### src/rtl/wb_mem_arbiter.sv
// wb_mem_arbiter: arbitrates the instruction-fetch master (I) and the
// load/store master (D) onto one Wishbone-style memory slave port.
// Each access runs IDLE -> ISSUE -> RESP; the slave acks combinationally
// in its strobe cycle and its read data is valid in the following cycle.
//
// Build option: define WBARB_ROUND_ROBIN_EN to replace fixed D priority
// (with the starvation limit) by round-robin between I and D.
//
// state | meaning
// IDLE  | no access in flight, requests sampled and arbitrated here
// ISSUE | slave strobe driven from latched fields, waiting for s_ack_i
// RESP  | owner's ack pulse, read data routed from s_dat_i
module wb_mem_arbiter #(
  parameter int AW           = 32,
  parameter int DW           = 32,
  parameter int STARVE_LIMIT = 4
) (
  input  logic          clk,
  input  logic          rst,
  input  logic [AW-1:0] i_adr_i,
  input  logic          i_stb_i,
  output logic [DW-1:0] i_dat_o,
  output logic          i_ack_o,
  input  logic [AW-1:0] d_adr_i,
  input  logic [DW-1:0] d_dat_i,
  input  logic          d_we_i,
  input  logic          d_stb_i,
  output logic [DW-1:0] d_dat_o,
  output logic          d_ack_o,
  output logic [AW-1:0] s_adr_o,
  output logic [DW-1:0] s_dat_o,
  output logic          s_we_o,
  output logic          s_stb_o,
  input  logic [DW-1:0] s_dat_i,
  input  logic          s_ack_i
);

  typedef enum logic [1:0] {
    ST_IDLE  = 2'd0,
    ST_ISSUE = 2'd1,
    ST_RESP  = 2'd2
  } state_t;

  state_t        r_state;
  state_t        w_state_nxt;
  logic          r_owner_i;
  logic [AW-1:0] r_adr;
  logic [DW-1:0] r_dat;
  logic          r_we;
  logic [DW-1:0] r_i_dat;
  logic [DW-1:0] r_d_dat;
  logic          w_req;
  logic          w_grant_i;
  logic          w_take;

  assign w_req  = i_stb_i | d_stb_i;
  assign w_take = (r_state == ST_IDLE) && w_req;

`ifdef WBARB_ROUND_ROBIN_EN
  logic r_last_i;

  // On contention the master that did not win last time gets the slot
  always_comb begin
    w_grant_i = i_stb_i;
    if (i_stb_i && d_stb_i) w_grant_i = ~r_last_i;
  end

  // Remember who won every grant, contended or not
  always_ff @(posedge clk or posedge rst) begin
    if (rst)         r_last_i <= 1'b0;
    else if (w_take) r_last_i <= w_grant_i;
  end
`else
  localparam logic [3:0] LIMIT = 4'(STARVE_LIMIT);
  logic [3:0] r_starve;

  // D has priority unless I has waited through LIMIT consecutive D grants
  always_comb begin
    w_grant_i = i_stb_i && (!d_stb_i || (r_starve == LIMIT));
  end

  // Count D grants taken while I was waiting; any other grant clears it
  always_ff @(posedge clk or posedge rst) begin
    if (rst) begin
      r_starve <= '0;
    end else if (w_take) begin
      if (w_grant_i || !i_stb_i) r_starve <= '0;
      else if (r_starve != LIMIT) r_starve <= r_starve + 4'd1;
    end
  end
`endif

  // State register
  always_ff @(posedge clk or posedge rst) begin
    if (rst) r_state <= ST_IDLE;
    else     r_state <= w_state_nxt;
  end

  // Next state and per-phase outputs
  always_comb begin
    w_state_nxt = r_state;
    s_stb_o     = 1'b0;
    s_we_o      = 1'b0;
    i_ack_o     = 1'b0;
    d_ack_o     = 1'b0;
    i_dat_o     = r_i_dat;
    d_dat_o     = r_d_dat;
    case (r_state)
      ST_IDLE: begin
        if (w_req) w_state_nxt = ST_ISSUE;
      end
      ST_ISSUE: begin
        s_stb_o = 1'b1;
        s_we_o  = r_we;
        if (s_ack_i) w_state_nxt = ST_RESP;
      end
      ST_RESP: begin
        if (r_owner_i) begin
          i_ack_o = 1'b1;
          if (!r_we) i_dat_o = s_dat_i;
        end else begin
          d_ack_o = 1'b1;
          if (!r_we) d_dat_o = s_dat_i;
        end
        w_state_nxt = ST_IDLE;
      end
      default: w_state_nxt = ST_IDLE;
    endcase
  end

  assign s_adr_o = r_adr;
  assign s_dat_o = r_dat;

  // Latch the winner's request so the slave sees stable fields through ISSUE
  always_ff @(posedge clk or posedge rst) begin
    if (rst) begin
      r_owner_i <= 1'b0;
      r_adr     <= '0;
      r_dat     <= '0;
      r_we      <= 1'b0;
    end else if (w_take) begin
      r_owner_i <= w_grant_i;
      r_adr     <= w_grant_i ? i_adr_i : d_adr_i;
      r_dat     <= w_grant_i ? '0 : d_dat_i;
      r_we      <= ~w_grant_i & d_we_i;
    end
  end

  // Hold each master's last read data between its acks
  always_ff @(posedge clk or posedge rst) begin
    if (rst) begin
      r_i_dat <= '0;
      r_d_dat <= '0;
    end else if ((r_state == ST_RESP) && !r_we) begin
      if (r_owner_i) r_i_dat <= s_dat_i;
      else           r_d_dat <= s_dat_i;
    end
  end

endmodule

### config.mk
export PLATFORM = asap7
export DESIGN_NAME = wb_mem_arbiter
export DESIGN_NICKNAME = d
export VERILOG_FILES = /design/src/rtl/wb_mem_arbiter.sv
export SDC_FILE = /design/constraint.sdc
export NUM_CORES = 1
export LEC_CHECK = 0
export ABC_CLOCK_PERIOD_IN_PS = 1040
export BUFFER_PORTS_ARGS = -buffer_cell BUFx3_ASAP7_75t_R
export CELL_PAD_IN_SITES_DETAIL_PLACEMENT = 1
export CELL_PAD_IN_SITES_GLOBAL_PLACEMENT = 1
export CORE_MARGIN = 1
export CORE_UTILIZATION = 43
export CORNER = TC
export DETAILED_ROUTE_END_ITERATION = 6
export PLACE_DENSITY = 0.86
export SYNTH_ARGS = -nofsm -noshare
export SYNTH_HDL_FRONTEND = slang
export SYNTH_SLANG_ARGS = --single-unit
### constraint.sdc
# times in ps, capacitances in fF
create_clock -name clk -period 1040 [get_ports clk]
set_input_delay 104 -clock clk [delete_from_list [all_inputs] [get_ports clk]]
set_output_delay 104 -clock clk [all_outputs]
set_load 1 [all_outputs]
# ---- After elaboration in Yosys (flattened, before gate mapping)
# Cells that the tools add are included.
dict set report word_totals {
  register_bits 136
  latchBits 0
  ram_bits 0
  mem_bits_ro 0
  in_bits 134
  out_inout_bits 132
  word_cells 52
  n_memories 0
}
dict set report op_classes {
  n_addsub 1
  n_mul 0
  div_mod_pow 0
  order_cmp 0
  eq_ne 6
  n_shift 0
  n_mux 19
  bitwise_logic 4
  reduce_logical 14
}
# cell n
set ops {}
lappend ops {{$mux W32} 8}
lappend ops {{$mux W4} 2}
lappend ops {{$reduce_and A2 Y1} 4}
lappend ops {{$mux W1} 6}
lappend ops {{$add A4 B1 Y4 const B} 1}
lappend ops {{$eq A4 B3 Y1 const B} 1}
lappend ops {{$mux W2} 2}
lappend ops {{$ne A2 B2 Y1 const B} 2}
lappend ops {{$ne A4 B3 Y1 const B} 1}
lappend ops {{$pmux W2 S2} 1}
lappend ops {{$logic_and A1 B1 Y1} 3}
lappend ops {{$logic_not A1 Y1} 3}
lappend ops {{$eq A2 B1 Y1 const B} 1}
lappend ops {{$eq A2 B2 Y1 const B} 1}
lappend ops {{$logic_not A2 Y1} 1}
lappend ops {{$logic_or A1 B1 Y1} 2}
lappend ops {{$not A1 Y1} 2}
lappend ops {{$reduce_bool A2 Y1} 1}
lappend ops {{$and A1 B1 Y1} 1}
lappend ops {{$or A1 B1 Y1} 1}

# ---- Depth between registers and ports, before layout
# Gate-level depths: netlist of the first run.
dict set report logic_depth {
  word_depth 6
  mapped_depth 6
  depth_no_buf 4
}

# ---- Worst setup path before layout of the first run
# No wires, ideal clock.
dict set report synth_path {
  kind {register to output}
  startpoint {reg r_state[0]}
  endpoint {out d_dat_o[0]}
  t_arrival_ps 216.6
  required_ps 936.0
  slack_ps 719.4
  stages_incl_launch_ff 7
  n_path_buf 2
  cell_sequence {DFFASRHQNx1 > INVx2 > OR4x1 > BUFx3 > BUFx4f > NAND2x1 > OA21x2}
}
dict set report synth_between {
  elab_chain_len 2
}
# item line
set synth_rtl {}
lappend synth_rtl {{start: declaration} 44} ;# state_t r_state;
lappend synth_rtl {{start signal: assignment} 96} ;# else r_state <= w_state_nxt;
lappend synth_rtl {{$eq A2 B2 Y1} 108} ;# case (r_state)
lappend synth_rtl {{$mux W32} 108}
lappend synth_rtl {{end: declaration} 28} ;# output logic [DW-1:0] d_dat_o,
# Every way passes these cells.

# ---- Worst setup path after layout of the first run
dict set report layout_path {
  startpoint {reg r_state[0]}
  endpoint {out d_dat_o[6]}
}
# The elaborated chain is that of the path after synthesis.

==> impl.org, run 1 <==
** Timing
- The total count of hold-check failures in the final report came to 0.
- Worst clock skew :: roughly 5 ps
- Share of the clock period used by the worst path after layout :: 0.495
- Setup repair after global routing left no endpoint under its margin.
- After routing, the total negative slack on setup checks comes to 0 ps.
- The worst path meets setup with about 520 ps of slack.
- Number of failing setup endpoints in the final timing report :: 0
- Highest Clock Rate :: between 1500 and 2000 MHz
- Slew headroom :: 0.126
- The count of pins over their slew limit is 0.
- At the pin with the least slew margin, the transition time is 280 ps.
- The routed design could run at a clock period as short as 515 ps.

** Layout
- Final core utilization :: 0.601
- # nets final :: 1060
- Of the cells placed in the final design, the portion with a size suffix greater than 1 is 0.434.
- The top cell types in the final layout, fill and taps aside, are 268 x BUFx3, 136 x DFFASRHQNx1, 136 x TIEHIx1, 98 x NAND2x1, 72 x INVx1.
- Antenna diode count :: 0
- Most common cell after layout, fill and taps aside :: BUFx3
- Final standard cell count with taps included and fillers excluded :: around 1000
- Area Overhead vs Synth :: 37.4%

** Critical path
- CP endpoint :: d_dat_o[6]
- For this run, the slowest stage of the critical path takes around 70 ps.
- WS Path Type :: reg -> out
- Launching point of the worst reg2reg path :: r_state[1]$_DFFE_PP0P_
- Worst path bufs/invs :: 3
- The worst setup path is launched from a flop.
- The endpoint identified for the worst register-to-register timing path is s_adr_o[19]$_DFFE_PP0P_.
- Family with the most delay on the worst path :: buffers and inverters
- The signal on the critical path passes through INVx2 > OR4x1 > BUFx3 > NAND2x1 > OA21x2 > BUFx3.
- For flop-to-flop paths, the worst setup slack is approximately 700 ps.
- Crit. Startpoint :: r_state[0]$_DFFE_PP0P_
- Total stage count of the critical path :: 6
- Worst reg2reg path depth :: 4
- Worst Setup End Kind :: primary output
- Crit path top cell by count :: BUFx3
- Data arrival at the endpoint of the critical path :: between 400 and 500 ps
- Of all nets on the critical path, the largest fanout is between 60 and 70.
- Critical Path Slowest Stage Cell :: DFFASRHQNx1
- STA puts the critical path data required time at 936 ps.

** Routing
- After detailed routing, the number of vias per cell comes to approximately 6.5.
- Summed over all nets, wire length on M4 after detailed routing comes to around 320 um.
- Starting DRC count in detailed routing :: 149
- The final layout contains routed wiring with a total length of 2.25 mm.
- Antenna-violating nets left :: 0
- The first detailed-routing pass ran for 4 iterations.
- Number of remaining DRC errors :: 0
- M2 WL :: about 740 um
- Routed M3 length :: 1.04 mm
- Summing over every cut layer, the via total after detailed routing is 6760.
- Dividing the detail-routed wire length by the instance count gives between 2 and 2.5 um.

** Floorplan
- The floorplan step set the die height to between 15 and 20 um.
- Row count :: 53
- The total area inside the core boundary comes to between 200 and 250 sq um.
- During I/O placement, the number of pins put on the boundary was approximately 270.
- The floorplan step set the die width to about 16 um.
- Die Footprint :: ~270 sq um
- Initial Util :: 0.437

** Clock tree
- No sink is reached through more buffers than the 2 on the longest clock path.
- Number of instances resized during post-cts repair :: 0
- Clock sink count :: between 100 and 150
- CTS built an H-tree with a depth of 4.
- TritonCTS built the clock tree.
- The tree is rooted in a BUFx4.
- In this run, post-CTS hold repair placed 0 buffers.
- Clock latency at the later pin of the worst-skew pair :: 83 ps
- Post CTS Setup Buffer Count :: 0
- CTS Buf Count :: 17
- CTS clock-pin slew for the worst setup and hold paths :: ~15 ps

** Job
- Max-cap violations in this run came to 0.

** Global route
- For this run, the total global-route usage over all layers was measured as 0.100.
- Entering global routing, the biggest net connects 105 pins.
- M2 is the most crowded layer.
- In the global route stage, M2 resource usage came out at 0.210.
- M4 usage in global routing :: 0.0567
- The total overflow left after global routing is 0.
- Vias in the first global route :: 6471
- Wire length of the first global-routing pass :: 3.42 mm
- GR M3 Demand/Resource :: 0.191

** Logic synthesis
- Of the synthesized area, sequential elements account for 0.571.
- Counting flops and latches in the post-synthesis netlist gives 136.
- Cell area after synthesis :: ~90 sq um
- Mapped Avg Cell Area :: about 0.17 sq um
- After synthesis, the netlist uses 30 different library cells.
- For this run, the number of Yosys warnings is 1.
- Synthesized instance count :: approximately 540

** Min path
- The worst hold path belongs to the class in -> reg.

** Power
- IR analysis of the VDD net gives a maximum drop of between 2 and 2.5 mV.
- The analysis attributes to cell leakage a power of around 0.084 uW.
- Power density relative to cell area :: between 6000 and 7000 nW/um^2
- Sum of internal, switching and leakage power :: approximately 850 uW

** Placed design
- Final estimated routing congestion in global placement :: approximately 0.56
- Estimated wirelength of the detail-placed design :: 1.68 mm
- Placed cells :: between 1000 and 1500
- Worst setup timing slack at the placement stage :: ~630 ps
- The count of buffers added on input and output ports is 265.

** Run status
- Outcome :: finished, final reports clean
## final cells by class
| cell class | count | area (sq um) |
|---|---|---|
| flip-flops and latches | 136 | 51.6 |
| inverters | 76 | 3.41 |
| clock inverters | 8 | 0.729 |
| repair buffers | 269 | 23.6 |
| fillers | 1528 | 82.3 |
| multi-input cells | 290 | 31.3 |
| well taps | 106 | 3.09 |
| tie cells | 136 | 5.95 |
| clock buffers | 23 | 4.40 |
## per-layer routing
metal  share of wire  vias up
M4              0.14      161
M2              0.33     3684
M6                 0        0
M5             0.065        0
M3              0.46      502
M1                 -     2413
M7                 0        -
## state kept, by name, summed over array words and instances, names as in the netlist
signal and cells:
r_i_dat 32, r_starve 4, r_state 2, s_adr_o 32, s_dat_o 32, r_d_dat 32, r_we 1, r_owner_i 1
## cell usage after synthesis (all sizes together)
cell type  instances  area [sq um]
NAND2             99          8.72
DFFASRHQN        136          51.6
OR3                2         0.190
OA31               1         0.219
AO221             32          5.12
OAI21              1         0.117
OAI22             33          4.81
AO21               4         0.350
OA21              65          6.63
OR4                2         0.204
TIEHI              1        0.0437
NOR2              37          3.30
BUF               35          4.01
AND4               2         0.204
AND5               1         0.117
INV               76          3.37
AOI21              1         0.117
NOR3               1         0.292
AO32               1         0.117
OA211              2         0.233
AND3               6         0.525
## cells by family after synthesis
family                 synth area share
AOI/OAI and AO/OA                 0.196
and+or+nand+nor                   0.150
other                          0.000485
buffers and inverters            0.0818
DFF                               0.571
## power breakdown
group	switching [uW]	internal, uW
combinational	170	214
clock	63.6	90.3
sequential	47.3	261
## metrics by stage
stage | area (sq um) | hold WS, ps
after floorplan | 96.1 | 55.2
after global placement | 119 | 56.6
after detailed placement | 119 | 57.0
after CTS | 124 | 27.9
after global routing | 124 | 25.7
final | 124 | 30.7
## worst min path at each step
stage                               to  slack (ps)                    start  depth (start not counted)
3_3_place_gp   s_dat_o[15]$_DFFE_PP0P_          57  s_dat_o[15]$_DFFE_PP0P_                          1
5_1_grt         r_state[0]$_DFFE_PP0P_          26                  s_ack_i                          2
3_5_place_dp    s_dat_o[7]$_DFFE_PP0P_          57   s_dat_o[7]$_DFFE_PP0P_                          1
4_1_cts         r_state[0]$_DFFE_PP0P_          28                  s_ack_i                          2
2_1_floorplan         r_we$_DFFE_PP0P_          55         r_we$_DFFE_PP0P_                          1
6_report        r_state[0]$_DFFE_PP0P_          31                  s_ack_i                          2
No activity file was read; power rests on OpenSTA's default activity.
==> inputs of run 2 (changes only) <==
==> config.mk (replaced) <==
export PLATFORM = asap7
export DESIGN_NAME = wb_mem_arbiter
export DESIGN_NICKNAME = d
export VERILOG_FILES = /design/src/rtl/wb_mem_arbiter.sv
export SDC_FILE = /design/constraint.sdc
export NUM_CORES = 1
export LEC_CHECK = 0
export ABC_AREA = 1
export ABC_CLOCK_PERIOD_IN_PS = 430
export BUFFER_PORTS_ARGS = -buffer_cell BUFx3_ASAP7_75t_R
export CELL_PAD_IN_SITES_DETAIL_PLACEMENT = 1
export CELL_PAD_IN_SITES_GLOBAL_PLACEMENT = 1
export CORE_MARGIN = 1
export CORE_UTILIZATION = 36
export CORNER = TC
export DETAILED_ROUTE_END_ITERATION = 6
export PLACE_DENSITY = 0.77
export SYNTH_ARGS = -nofsm -noshare
export SYNTH_HDL_FRONTEND = slang
export SYNTH_SLANG_ARGS = --single-unit
==> constraint.sdc (replaced) <==
# times in ps, capacitances in fF
create_clock -name clk -period 430 [get_ports clk]
set_input_delay 43 -clock clk [delete_from_list [all_inputs] [get_ports clk]]
set_output_delay 43 -clock clk [all_outputs]
set_load 1 [all_outputs]
==> run 2 against run 1 <==
Critical endpoint is now i_dat_o[5]. Clock skew increased by 1.3 ps. Critical path type unchanged. Clock power increased by 140%. Register-to-register slack got worse by 600 ps. Design area increased by 19%.
==> impl.org, run 2 <==
** Run status
- Outcome :: finished, final reports clean

** Layout
- Leaving out fill and tap cells, the most frequent cell in the layout is BUFx3.
- The proportion of layout cells with a drive suffix above 1 came to 0.545 (+0.111).
- The layout filler cell count came to 1906 (+25%).
- The area occupied by multi-input gates came to 36.3 sq um (+16%).
- Antenna diode count :: 0 (unchanged)
- The post-route non-filler standard cell count was 1362 (+30%).
- The area taken by flip-flops and latches came to 51.6 sq um (unchanged).
- Area Overhead vs Synth :: 55.7%
- Commonest non-fill, non-tap cells in the layout :: 269 x BUFx3, 235 x BUFx2, 136 x DFFASRHQNx1, 136 x TIEHIx1, 103 x NAND2x1
- # nets final :: 1366 (+29%)

** Timing
- Max Slew Vio Count :: 0 (unchanged)
- Setup repair after global routing left no endpoint under its margin.
- The worst slew margin relative to its limit is 0.252 (+0.125).
- Share of the clock period used by the worst path after layout :: 0.948
- Period minus WS final :: 408 ps
- Tightest Pin Transition :: 240 ps (-40.1 ps)
- The worst-case hold slack came to 3.64 ps (-27.1 ps).
- Number of failing setup endpoints in the final timing report :: 0 (unchanged)
- The largest clock skew in the final design came to 6.27 ps (+1.27 ps).
- For this run, the top clock speed supported by timing is approximately 2500 MHz.
- The total count of hold-check failures in the final report was 0 (unchanged).
- The total negative slack was 0 ps (unchanged).
- The slack of the critical path came to 22.4 ps (-502 ps).

** Logic synthesis
- The netlist area before placement is 94.8 sq um (+5.0%).
- Sequential-to-total area share from yosys stat :: 0.544 (-0.0274)
- The number of storage elements in the synthesis netlist was 136 (unchanged).
- Async S/R FF share, synth :: 1.00 (unchanged)
- Synthesized instance count :: 605 (+12%)
- The per-instance average area after synthesis is 0.157 sq um (-6.6%).
- Cell types occupying the most area after synthesis :: DFFASRHQNx1 54%, NAND2x1 9.4%, AOI21x1 8.0%
- Count of synthesis-stage warnings from yosys :: 1 (unchanged)
- Yosys instantiated no cell more often than DFFASRHQNx1.
- Share of the synthesized area in the top cell type :: 0.544 (-0.0274)
- Ranked by instance count, the synthesized netlist is headed by 136 x DFFASRHQNx1, 102 x NAND2x1, 72 x INVx1, 65 x AOI21x1, 64 x OA21x2.
- Cell type contributing the most total cell area after synthesis :: DFFASRHQNx1
- The number of distinct library cell variants in the gate-level netlist after synthesis is 25 (-17%).
- Synth Flop Type :: DFFASRHQNx1

** Routing
- Length of routed M4 wiring :: 372 um (+15%)
- The count of antenna-violating nets left after detailed routing came to 0 (unchanged).
- The number of iterations in the first detailed-routing pass was 4 (unchanged).
- The routed wire length per instance came to 2.15 um (+0.11%).
- The final wirelength is 2.93 mm (+31%).
- Post-DR vias/cell :: 6.01 (-7.2%)
- The M3 wire length was 1.42 mm (+37%).
- The via total after detailed routing is 8187 (+21%).
- The post-route M2 wirelength was 1.01 mm (+37%).
- The first-iteration detailed-routing DRC count was 134 (-10%).
- The number of DRC violations after detailed routing is 0 (unchanged).

** Critical path
- The data arrival time of the worst path came to 365 ps (-47 ps).
- Critical path launch point type :: flop
- Worst Setup End Kind :: primary output
- Reg2Reg Setup Slack :: 101 ps (-601 ps)
- WS Path Type :: reg -> out
- The critical path data required time was 387 ps (-549 ps).
- Largest fanout on the critical path :: 64 (unchanged)

** Placed design
- Final estimated routing congestion in global placement :: 0.540 (-4.3%)
- The number of I/O port buffers is 265 (unchanged).
- Worst setup timing slack at the placement stage :: 92.0 ps (-541 ps)
- Placed cells :: 1094 (+8.0%)
- The placed wire-length estimate was 1.75 mm (+3.8%).

** Floorplan
- The vertical die dimension was 18.2 um (+11%).
- The number of top-level design ports came to 266 (unchanged).
- The x dimension of the die was 18.2 um (+11%).
- Row count :: 59 (+11%)
- The initial core utilization came to 0.367 (-0.0701).
- The floorplan core area is 258 sq um (+25%).
- The die area is 332 sq um (+22%).

** Clock tree
- TritonCTS built the clock tree.
- The sink count of the clock tree was 136 (unchanged).
- The root buffer cell chosen for the clock tree is BUFx4.
- CTS Buf Count :: 17 (unchanged)
- The number of levels the H-tree was split into was 4 (unchanged).
- CTS clock-pin slew for the worst setup and hold paths :: 15 ps (about the same)
- The clock insertion delay at the later pin of the skew report came to 84 ps (about the same).
- The buffer levels on the longest clock path came to 2 (unchanged).

** Power
- The peak supply drop came to 5.24 mV (+130%).
- Sum of internal, switching and leakage power :: 2180 uW (+160%)
- Leakage power total :: 0.108 uW (+28%)
- Power density relative to cell area :: 14800 nW/um^2 (+120%)

** Global route
- Wire length of the first global-routing pass :: 4.39 mm (+28%)
- Largest net degree at the start of global routing :: 82 (-22%)
- Global-route total usage across every layer :: 0.105 (+0.00445)
- The global-route congestion overflow total is 0 (unchanged).
- The number of global-route vias before repair was 8077 (+25%).

** Min path
- Hold crit path type :: in -> reg

** Job
- Number of maximum-capacitance constraint violations :: 0 (unchanged)
## run 2: metrics by stage
step                 util  cell area [sq um]
global placement    0.484                125
detailed placement  0.484                125
CTS                 0.564                146
finish              0.572                148
floorplan               -                101
global route        0.572                148
## run 2: path summary, 6_finish.rpt
check / startpoint / endpoint / cells past startpoint
max in group asynchronous: rst / s_dat_o[22]$_DFFE_PP0P_ / 5
min in group asynchronous: rst / s_dat_o[19]$_DFFE_PP0P_ / 4
hold / removal: d_stb_i / r_starve[0]$_DFFE_PP0P_ / 4
setup / recovery: r_state[1]$_DFFE_PP0P_ / i_dat_o[5] / 7
hold reg to reg: r_i_dat[3]$_DFFE_PP0P_ / r_i_dat[3]$_DFFE_PP0P_ / 2
setup reg to reg: r_starve[2]$_DFFE_PP0P_ / s_adr_o[14]$_DFFE_PP0P_ / 7
## run 2: area by class of cell
cell class | instances | area share
well taps | 118 | 0.0233
clock inverters | 11 | 0.0103
repair buffers | 510 | 0.282
inverters | 74 | 0.0224
flip-flops and latches | 136 | 0.349
clock buffers | 20 | 0.0259
tie cells | 136 | 0.0403
multi-input cells | 357 | 0.246
## run 2: what timing repair did
item	4_1_cts	5_1_grt
hold buffers	211	23
gates resized for setup	0	1
hold endpoints to repair	151	50
setup buffers	0	2
endpoints found under the setup margin	0	18
## run 2: cells by family after synthesis
| family | count (synthesis) | synth area share |
|---|---|---|
| xor+xnor | 1 | 0.00169 |
| buf+inv | 112 | 0.0734 |
| simple gates | 188 | 0.176 |
| other cells | 1 | 0.000461 |
| flops | 136 | 0.544 |
| compound gates | 167 | 0.204 |
## run 2: worst max-delay path, cell delays in order (launching register included)
cell	delay [ps]
DFFASRHQNx1	74
INVx2	19
AND3x1	36
NAND2x2	12
BUFx6f	39
NAND2x1	29
OA21x2	28
BUFx3	19
## run 2: power by group
group / total (uW) / switching (uW) / internal (uW) / leakage (uW)
Sequential: 715 / 76.9 / 638 / 0.0241
Combinational: 1100 / 506 / 599 / 0.0767
Clock: 364 / 167 / 197 / 0.00699
Total: 2180 / 750 / 1430 / 0.108
## run 2: per-layer routing
| layer | global-route usage | vias to the layer above | share of wire |
|---|---|---|---|
| M7 | 0 | - | 0 |
| M1 | - | 3037 | - |
| M4 | 0.0554 | 140 | 0.13 |
| M2 | 0.226 | 4469 | 0.34 |
| M5 | 0.0307 | 0 | 0.044 |
| M3 | 0.206 | 541 | 0.49 |
| M6 | 0 | 0 | 0 |
